$ cat src/rtl/axi2apb_rw_sched.sv
// Round-robin read/write scheduler driving one APB transfer at a time (IDLE->SETUP->ACCESS->RESP).
// Zero-wait latency: handshake N, rsp_valid N+3; a stalled rsp_ready holds RESP and blocks new requests.
module axi2apb_rw_sched #(
  parameter int ADDR_WIDTH     = 12,
  parameter int TIMEOUT_CYCLES = 16
) (
  input  logic                  clk,
  input  logic                  rstn,
  input  logic                  rd_req_valid,
  input  logic [ADDR_WIDTH-1:0] rd_req_addr,
  output logic                  rd_req_ready,
  input  logic                  wr_req_valid,
  input  logic [ADDR_WIDTH-1:0] wr_req_addr,
  input  logic [31:0]           wr_req_data,
  output logic                  wr_req_ready,
  output logic                  rsp_valid,
  output logic                  rsp_read,
  output logic [31:0]           rsp_data,
  output logic                  rsp_err,
  input  logic                  rsp_ready,
  output logic                  psel,
  output logic                  penable,
  output logic                  pwrite,
  output logic [ADDR_WIDTH-1:0] paddr,
  output logic [31:0]           pwdata,
  input  logic [31:0]           prdata,
  input  logic                  pready,
  input  logic                  pslverr
);

  localparam int CW      = (TIMEOUT_CYCLES > 0) ? $clog2(TIMEOUT_CYCLES + 1) : 1;
  localparam int TO_LAST = (TIMEOUT_CYCLES > 0) ? TIMEOUT_CYCLES - 1 : 0;

  typedef enum logic [1:0] {S_IDLE, S_SETUP, S_ACCESS, S_RESP} state_t;

  state_t                state_q, state_d;
  logic                  last_wr_q, last_wr_d;
  logic [CW-1:0]         wait_cnt_q, wait_cnt_d;
  logic [ADDR_WIDTH-1:0] paddr_q, paddr_d;
  logic [31:0]           pwdata_q, pwdata_d;
  logic                  pwrite_q, pwrite_d;
  logic                  rsp_read_q, rsp_read_d;
  logic [31:0]           rsp_data_q, rsp_data_d;
  logic                  rsp_err_q, rsp_err_d;
  logic                  gnt_rd, gnt_wr;

  // On a tie the type not granted last wins; last_wr_q resets to 1 so read wins first.
  assign gnt_rd = rd_req_valid && (!wr_req_valid || last_wr_q);
  assign gnt_wr = wr_req_valid && !gnt_rd;

  always_comb begin
    state_d      = state_q;
    last_wr_d    = last_wr_q;
    wait_cnt_d   = wait_cnt_q;
    paddr_d      = paddr_q;
    pwdata_d     = pwdata_q;
    pwrite_d     = pwrite_q;
    rsp_read_d   = rsp_read_q;
    rsp_data_d   = rsp_data_q;
    rsp_err_d    = rsp_err_q;
    rd_req_ready = 1'b0;
    wr_req_ready = 1'b0;
    case (state_q)
      S_IDLE: begin
        // State sits at IDLE while rstn is low, so gate the readies explicitly.
        rd_req_ready = gnt_rd && rstn;
        wr_req_ready = gnt_wr && rstn;
        if (gnt_rd) begin
          paddr_d   = rd_req_addr;
          pwrite_d  = 1'b0;
          last_wr_d = 1'b0;
          state_d   = S_SETUP;
        end else if (gnt_wr) begin
          paddr_d   = wr_req_addr;
          pwdata_d  = wr_req_data;
          pwrite_d  = 1'b1;
          last_wr_d = 1'b1;
          state_d   = S_SETUP;
        end
      end
      S_SETUP: begin
        wait_cnt_d = '0;
        state_d    = S_ACCESS;
      end
      S_ACCESS: begin
        if (pready) begin
          rsp_read_d = !pwrite_q;
          rsp_err_d  = pslverr;
          rsp_data_d = (pwrite_q || pslverr) ? 32'h0 : prdata;
          state_d    = S_RESP;
        end else if (TIMEOUT_CYCLES != 0 && wait_cnt_q == CW'(TO_LAST)) begin
          rsp_read_d = !pwrite_q;
          rsp_err_d  = 1'b1;
          rsp_data_d = 32'h0;
          state_d    = S_RESP;
        end else if (wait_cnt_q != {CW{1'b1}}) begin
          wait_cnt_d = wait_cnt_q + 1'b1;
        end
      end
      S_RESP: begin
        if (rsp_ready) state_d = S_IDLE;
      end
      default: state_d = S_IDLE;
    endcase
  end

  always_ff @(posedge clk or negedge rstn) begin
    if (!rstn) begin
      state_q    <= S_IDLE;
      last_wr_q  <= 1'b1;
      wait_cnt_q <= '0;
      paddr_q    <= '0;
      pwdata_q   <= '0;
      pwrite_q   <= 1'b0;
      rsp_read_q <= 1'b0;
      rsp_data_q <= '0;
      rsp_err_q  <= 1'b0;
    end else begin
      state_q    <= state_d;
      last_wr_q  <= last_wr_d;
      wait_cnt_q <= wait_cnt_d;
      paddr_q    <= paddr_d;
      pwdata_q   <= pwdata_d;
      pwrite_q   <= pwrite_d;
      rsp_read_q <= rsp_read_d;
      rsp_data_q <= rsp_data_d;
      rsp_err_q  <= rsp_err_d;
    end
  end

  assign psel      = (state_q == S_SETUP) || (state_q == S_ACCESS);
  assign penable   = (state_q == S_ACCESS);
  assign rsp_valid = (state_q == S_RESP);
  assign pwrite    = pwrite_q;
  assign paddr     = paddr_q;
  assign pwdata    = pwdata_q;
  assign rsp_read  = rsp_read_q;
  assign rsp_data  = rsp_data_q;
  assign rsp_err   = rsp_err_q;

endmodule

$ cat config.mk
export PLATFORM = asap7
export DESIGN_NAME = axi2apb_rw_sched
export DESIGN_NICKNAME = d
export VERILOG_FILES = /design/src/rtl/axi2apb_rw_sched.sv
export SDC_FILE = /design/constraint.sdc
export NUM_CORES = 1
export LEC_CHECK = 0
export BUFFER_PORTS_ARGS = -buffer_cell BUFx4_ASAP7_75t_R
export CAP_MARGIN = 20
export CORE_MARGIN = 3
export CORE_UTILIZATION = 50
export CORNER = TC
export CTS_CLUSTER_DIAMETER = 10
export DETAILED_ROUTE_END_ITERATION = 10
export PLACE_DENSITY_LB_ADDON = 0.08
export SYNTH_ARGS = -nofsm -noshare
export SYNTH_HDL_FRONTEND = slang
export SYNTH_SLANG_ARGS = --single-unit
$ cat constraint.sdc
# times in ps, capacitances in fF
create_clock -name clk -period 325 [get_ports clk]
set_clock_uncertainty 10 [all_clocks]
set_input_delay 16.25 -clock clk [delete_from_list [all_inputs] [get_ports clk]]
set_output_delay 16.25 -clock clk [all_outputs]
set_load 10 [all_outputs]
==> flow_summary.toml, run 1 <==
[run_status]
status = "finished, final reports clean"

[critical_path]
path_class = "reg -> reg"
crit_family = "buffers and inverters"
arrival_ps = 355
max_stage_delay_ps = 80
rr_endpoint = "pwdata[8]"
critPathMaxFanout = 23
r2r_cells = 7
crit_required_ps = 365
path_buf_inv = 3
rr_startpoint = "state_q[1]"
rrSetupSlack_ps = 10
cp_common_cell = "BUFx3"
crit_slowest_cell = "DFFASRHQNx1"
start_kind = "flip-flop"
cp-end-kind = "flip-flop"
path_cells = "AND2x4 -> OA211x2 -> BUFx3 -> BUFx3 -> NOR2x1 -> AO21x1 -> BUFx2"
cp-startpoint = "state_q[1]"

[cts]
clk_pin_slew_ps = 25
cts_buffer_depth = 2
cts_sinks = 87
clkLatencyLatePin_ps = 64
cts_root_buffer = "BUFx4"
cts_buffers = 9
cts_tree = "built"
htreeDepth = 3

[routing]
dr.pass1.iters = 4
first_iter_violations = 164
viasPerCell = 6.094
ant_nets = 0
wl_per_cell_um = 2.165
drc = 0
drt_wl_total_mm = 2.003
vias = 5637

[final_layout]
finalInstanceArea_um2 = 98.42
stdcell_count = 925
nets = 935
syn2layout_area_growth_pct = 57.86
final_layout_size_suffix_gt1_frac = 0.4947
antennaDiodeCount = 0
mostFrequentLayoutCells = "BUFx4 (186), BUFx2 (159), DFFASRHQNx1 (87), TIEHIx1 (87), INVx1 (86)"
final_util = 0.8192
layout_commonest_cell = "BUFx4"

[timing]
setup_viol = 0
post-route-min-period_ps = 315.2
hold_violations = 0
post-route-period-util = 0.9700
fin_hold_ws_ps = 2.042
worst_slack_ps = 9.755
slew_headroom = 0.5833
fmaxAchievable_mhz = 3172
tns_ps = 0
final_max_slew_viol_count = 0
worst_slew_pin_slew_ps = 133.3
rsz0062_at_grt = "false"

[logic_synthesis]
netlist.top_cell.by_area = "DFFASRHQNx1"
synth-main-ff-cell = "DFFASRHQNx1"
synth_area_um2 = 62.34
synthArstFlopShare = 1.000
seq_area_frac_synth = 0.5290
ys_types = 30
netlist.area_leader.share = 0.5290
ys_ff_latch = 87
syn_area_per_cell_um2 = 0.1477
synth.area.top_cells = "DFFASRHQNx1 (53%), AO21x1 (9.4%), INVx1 (6.0%)"
yosys_warnings = 1
syn_inst = 422

[worst_hold_path]
hp-class = "in -> async"

[place]
io_buffers = 178
pre_cts_ws_ps = 41.03
dp.cells = 748
dpl_cell_area_um2 = 84.49
hpwl_mm = 1.425
gp_congestion = 0.5349

[power]
p_total_mw = 2.142
ir_worst_vdd_mv = 12.62
p_leak_nw = 74.86
p_per_area_mw_per_mm2 = 21770

[die]
rows = 40
placeableCoreArea_um2 = 120.1
io_pins = 179
start_util = 0.5189
dieWidth_um = 17.17
die_h_um = 17.17
dieArea_um2 = 294.7

[run]
cap_violations = 0

[global_routing]
grt_max_degree = 70
grt_pass1_wl_mm = 2.999
grt_overflow = 0
grtUsageTotal = 0.07998
grt_pass1_vias = 5448
## worst reg2reg max path: stages, from the launching register on
cell and delay [ps]:
DFFASRHQNx1 80, AND2x4 35, OA211x2 40, BUFx3 28, BUFx3 44, NOR2x1 25, AO21x1 19, BUFx2 18
## how the worst max path moves through the flow
stage,to,slack (ps),cells past startpoint
3_3_place_gp,pwdata[12],48,5
3_5_place_dp,pwdata[11],41,5
4_1_cts,psel,2,6
2_1_floorplan,wr_req_ready,58,6
6_report,pwdata[8],10,7
5_1_grt,pwdata[16],2,7
## kinds of logic (layout without fill, tap and decap cells)
| family | count (synthesis) | after routing | synth area share |
|---|---|---|---|
| and+or+nand+nor | 122 | 122 | 0.1899 |
| DFF | 87 | 87 | 0.5290 |
| buffers and inverters | 117 | 454 | 0.1153 |
| other | 1 | 87 | 0.0007016 |
| AOI/OAI and AO/OA | 95 | 95 | 0.1651 |
## registers in the layout (all words and copies together) (netlist names)
register	count
rsp_data	32
rsp_read	1
pwrite	1
state_q	2
paddr	12
pwdata	32
wait_cnt_q	5
rsp_err	1
last_wr_q	1
## Yosys cell counts (2+ instances only)
cell and count:
OA21x2 2, OAI21x1 3, BUFx12f 4, NAND2x1 13, OA31x2 12, OA211x2 3, NOR2x1 37, DFFASRHQNx1 87
BUFx6f 4, AND2x2 27, AOI21x1 5, AND5x1 32, AO21x2 2, INVx2 2, BUFx2 15, BUFx3 4
INVx1 86, OR3x1 4, AND3x1 2, BUFx4f 2, AO21x1 67
## power breakdown
part / internal, mW / switching (mW) / total, mW
Combinational: 0.533 / 0.828 / 1.36
Sequential: 0.481 / 0.0866 / 0.567
Clock: 0.110 / 0.104 / 0.214
Total: 1.12 / 1.02 / 2.14
## cell type report
type / count / area [µm²]
clock buffer: 15 / 1.925
clock inverter: 1 / 0.07290
fill: 537 / 21.72
inverter: 88 / 3.893
multi-input combinational: 217 / 22.13
sequential: 87 / 32.98
tap: 80 / 2.333
tie: 87 / 3.805
timing repair buffer: 350 / 31.27
## per-layer routing
layer | GRT usage | wire, µm
M2 | 0.1398 | 573
M3 | 0.1510 | 918
M4 | 0.04974 | 296
M5 | 0.05595 | 215
M6 | 0 | 0
M7 | 0 | 0
## what timing repair did
item | in CTS | in global routing
gates resized for setup | 0 | 4
hold buffers | 150 | 8
setup endpoints to repair | 2 | 1
endpoints found under the hold margin | 98 | 8
pin swaps | 1 | 1
setup buffers | 3 | 0
gates cloned | 0 | 0
Note: power is estimated with default switching activity, not from simulation.
==> inputs of run 2 (changes only) <==
RECOVER_POWER = 100   (was not set)
==> flow_summary.toml, run 2 (same netlist as run 1, synthesis figures left out) <==
[timing]
hold_violations = 0
final_max_slew_viol_count = 0
tns_ps = 0
worst_slew_pin_slew_ps = 313.2
setup_viol = 0
post-route-period-util = 0.9662
post-route-min-period_ps = 314.0
rsz0062_at_grt = "false"
fmaxAchievable_mhz = 3185
slew_headroom = 0.02138
worst_slack_ps = 10.99

[cts]
htreeDepth = 3
cts_tree = "built"
clkLatencyLatePin_ps = 64
cts_buffers = 9
cts_root_buffer = "BUFx4"
cts_buffer_depth = 2
cts_sinks = 87
clk_pin_slew_ps = 26

[worst_hold_path]
worstHoldStart = "wr_req_data[20]"
hold_end = "pwdata[20]"
min_path_cells = 4
hp-class = "in -> reg"

[power]
ir_worst_vdd_mv = 11.07
p_leak_nw = 69.11
p_total_mw = 2.055
p_per_area_mw_per_mm2 = 21450

[place]
gp_congestion = 0.5349
pre_cts_ws_ps = 41.03
dp.cells = 748
io_buffers = 178
hpwl_mm = 1.425

[global_routing]
grtUsageTotal = 0.07998
grt_max_degree = 70
grt_overflow = 0
grt_pass1_wl_mm = 2.999
grt_pass1_vias = 5448

[critical_path]
rrSetupSlack_ps = 11
start_kind = "flip-flop"
path_class = "reg -> reg"
cp-end-kind = "flip-flop"
crit_slowest_cell = "DFFASRHQNx1"
rr_endpoint = "pwdata[8]"
r2r_cells = 7
arrival_ps = 354
rr_startpoint = "state_q[1]"
crit_family = "buffers and inverters"
cp_common_cell = "BUFx3"
critPathMaxFanout = 23
max_stage_delay_ps = 80
crit_required_ps = 365
path_buf_inv = 3
path_cells = "AND2x4 -> OA211x2 -> BUFx3 -> BUFx3 -> NOR2x1 -> AO21x1 -> BUFx2"

[die]
io_pins = 179
placeableCoreArea_um2 = 120.1
die_h_um = 17.17
rows = 40
start_util = 0.5189
dieArea_um2 = 294.7
dieWidth_um = 17.17

[final_layout]
mostFrequentLayoutCells = "BUFx2 (249), BUFx4 (104), DFFASRHQNx1 (87), TIEHIx1 (87), INVx1 (86)"
fillers = 602
nets = 935
stdcell_count = 925
multi_input_area_um2 = 22.13
seqCellArea_um2 = 32.98
antennaDiodeCount = 0
syn2layout_area_growth_pct = 53.65
layout_commonest_cell = "BUFx2"
final_layout_size_suffix_gt1_frac = 0.4947

[routing]
dr.pass1.iters = 3
drt_wl_total_mm = 2.009
viasPerCell = 6.074
vias = 5618
drc = 0
ant_nets = 0
wl_per_cell_um = 2.172
first_iter_violations = 160

[run_status]
status = "finished, final reports clean"

[run]
cap_violations = 0
run 2: how the worst max path moves through the flow:
stage | from | end | depth (start not counted)
2_1_floorplan | state_q[0] | wr_req_ready | 6
3_3_place_gp | state_q[0] | pwdata[12] | 5
3_5_place_dp | state_q[0] | pwdata[11] | 5
4_1_cts | state_q[1] | psel | 6
5_1_grt | state_q[1] | pwdata[16] | 7
6_report | state_q[1] | pwdata[8] | 7
run 2: cell type report:
cell class	count	share of cell area
inverters	88	0.04064
tie cells	87	0.03973
well taps	80	0.02435
multi-input cells	217	0.2310
flip-flops and latches	87	0.3443
clock inverters	1	0.0007610
repair buffers	350	0.2991
clock buffers	15	0.02009
run 2: metrics by stage:
stage,util,instance area (µm²),hold WS [ps]
2_1_floorplan,-,66.11,-20.42
3_3_place_gp,0.7033,84.49,19.75
3_5_place_dp,0.7033,84.49,19.79
4_1_cts,0.8131,97.69,0.03819
5_1_grt,0.7973,95.79,-0.003435
6_report,0.7973,95.79,2.576
run 2: what timing repair did:
action,in CTS,in global routing
hold buffers,150,8
endpoints found under the hold margin,98,8
endpoints found under the setup margin,2,1
resized for setup,0,4
pin swaps,1,1
setup buffers,3,0
run 2: routing by layer:
layer  vias up  share of wire  track usage  routed length [µm]
M1        2120              -            -                   -
M2        2937           0.29       0.1398                 573
M3         432           0.46       0.1510                 921
M4         129           0.15      0.04974                 295
M5           0           0.11      0.05595                 218
M6           0              0            0                   0
M7           -              0            0                   0
run 2: power by group:
group / switching, mW / leakage [nW] / internal (mW)
combinational: 0.827 / 52.0 / 0.446
sequential: 0.0864 / 14.5 / 0.481
clock: 0.104 / 2.55 / 0.110
total: 1.02 / 69.1 / 1.04
run 2: tightest hold or removal path: stages:
cell    delay [ps]
BUFx2           16
BUFx4           24
BUFx2           18
AO21x1          21
==> inputs of run 3 (changes only) <==
CORE_UTILIZATION = 40   (was 50)
RECOVER_POWER = not set   (was 100)
==> flow_summary.toml, run 3 (same netlist as run 1, synthesis figures left out) <==
[run_status]
status = "finished, final reports clean"

[timing]
setup_viol = 0
worst_slew_pin_slew_ps = 98.38
rsz0062_at_grt = "false"
tns_ps = 0
post-route-min-period_ps = 311.7
post-route-period-util = 0.9591
fmaxAchievable_mhz = 3208
hold_violations = 0
final_max_slew_viol_count = 0
slew_headroom = 0.6925

[global_routing]
grt_pass1_wl_mm = 2.876
grt_max_degree = 76
grt_overflow = 0
grtUsageTotal = 0.06711
grt_pass1_vias = 5360

[die]
io_pins = 179
rows = 45
placeableCoreArea_um2 = 150.9
die_h_um = 18.48
start_util = 0.4131
dieWidth_um = 18.48
dieArea_um2 = 341.7

[power]
p_leak_nw = 75.00
ir_worst_vdd_mv = 4.437
p_total_mw = 2.085
p_per_area_mw_per_mm2 = 21070

[worst_hold_path]
hold_end = "rsp_data[13]"
hp-class = "in -> reg"
min_path_cells = 4
worstHoldStart = "prdata[13]"

[place]
io_buffers = 178
dp.cells = 756
gp_congestion = 0.5487
hpwl_mm = 1.419

[critical_path]
critPathMaxFanout = 41
rrSetupSlack_ps = 13
start_kind = "flip-flop"
rr_endpoint = "pwdata[11]"
rr_startpoint = "state_q[0]"
arrival_ps = 349
r2r_cells = 7
cp-end-kind = "flip-flop"
path_class = "reg -> reg"
crit_required_ps = 363

[final_layout]
stdcell_count = 940
antennaDiodeCount = 0
nets = 942
mostFrequentLayoutCells = "BUFx4 (187), BUFx2 (166), DFFASRHQNx1 (87), TIEHIx1 (87), INVx1 (86)"
syn2layout_area_growth_pct = 58.72
final_layout_size_suffix_gt1_frac = 0.4976
final_util = 0.6557
layout_commonest_cell = "BUFx4"

[run]
cap_violations = 0

[routing]
wl_per_cell_um = 2.048
viasPerCell = 5.872
first_iter_violations = 130
dr.pass1.iters = 4
ant_nets = 0
wl_m3_um = 849
vias = 5520
drt-m2-wl_um = 622
m4_length_um = 262
drt_wl_total_mm = 1.925
drc = 0

[cts]
clkLatencyLatePin_ps = 64
cts_root_buffer = "BUFx4"
cts_buffers = 9
cts_sinks = 87
htreeDepth = 3
cts_buffer_depth = 2
clk_pin_slew_ps = 25
cts_tree = "built"
run 3: cell types whose count changed in the layout (fill, tap and decap cells not counted), moves of 2 or more:
cell | before | now
BUFx8 | 3 | 1
BUFx2 | 249 | 166
BUFx3 | 4 | 9
INVx4 | 0 | 2
BUFx4 | 104 | 187
BUFx16f | 0 | 2
run 3: power by group:
group | switching [mW] | total [mW] | internal, mW
clock | 0.104 | 0.171 | 0.0674
sequential | 0.0878 | 0.568 | 0.481
combinational | 0.815 | 1.35 | 0.530
run 3: layer usage:
layer / up-vias / global-route usage
M1: 2132 / -
M2: 2899 / 0.1222
M3: 359 / 0.1253
M4: 128 / 0.04248
M5: 2 / 0.04234
M6: 0 / 0
M7: - / 0
run 3: worst max path at each step:
stage | slack, ps | cells past startpoint | start | to
finish | 13 | 7 | state_q[0] | pwdata[11]
global route | 6 | 7 | state_q[0] | pwdata[11]
CTS | 3 | 6 | state_q[1] | psel
detailed placement | 44 | 5 | state_q[0] | pwdata[16]
global placement | 49 | 5 | state_q[0] | pwdata[9]
floorplan | 58 | 6 | state_q[0] | wr_req_ready
run 3: cell type report:
| class | instances | area [µm²] |
|---|---|---|
| fillers | 826 | 51.95 |
| well taps | 90 | 2.624 |
| clock inverters | 3 | 0.2479 |
| clock buffers | 11 | 1.166 |
| flip-flops and latches | 87 | 32.98 |
| multi-input cells | 217 | 22.13 |
| tie cells | 87 | 3.805 |
| repair buffers | 357 | 32.12 |
| inverters | 88 | 3.878 |
run 3: stage by stage:
stage	area [µm²]	hold slack [ps]	worst slack, ps
final	98.95	3.300	13.28
after global routing	98.95	-0.1664	6.010
after CTS	97.31	0.003879	3.026
after detailed placement	84.55	15.04	43.93
after global placement	84.55	15.01	49.41
after floorplan	66.11	-20.42	58.01
run 3: worst max-delay path, cell delays in order (launching register included):
cell         delay, ps
DFFASRHQNx1         82
AND2x4              34
OA211x2             39
BUFx3               29
BUFx10              38
NOR2x1              16
AO21x1              18
BUFx2               18
run 3: what timing repair did:
item | 4_1_cts | 5_1_grt
gates resized for setup | 0 | 2
setup buffers | 3 | 0
endpoints found under the hold margin | 92 | 24
endpoints found under the setup margin | 2 | 1
hold buffers | 152 | 13
pin swaps | 1 | 0
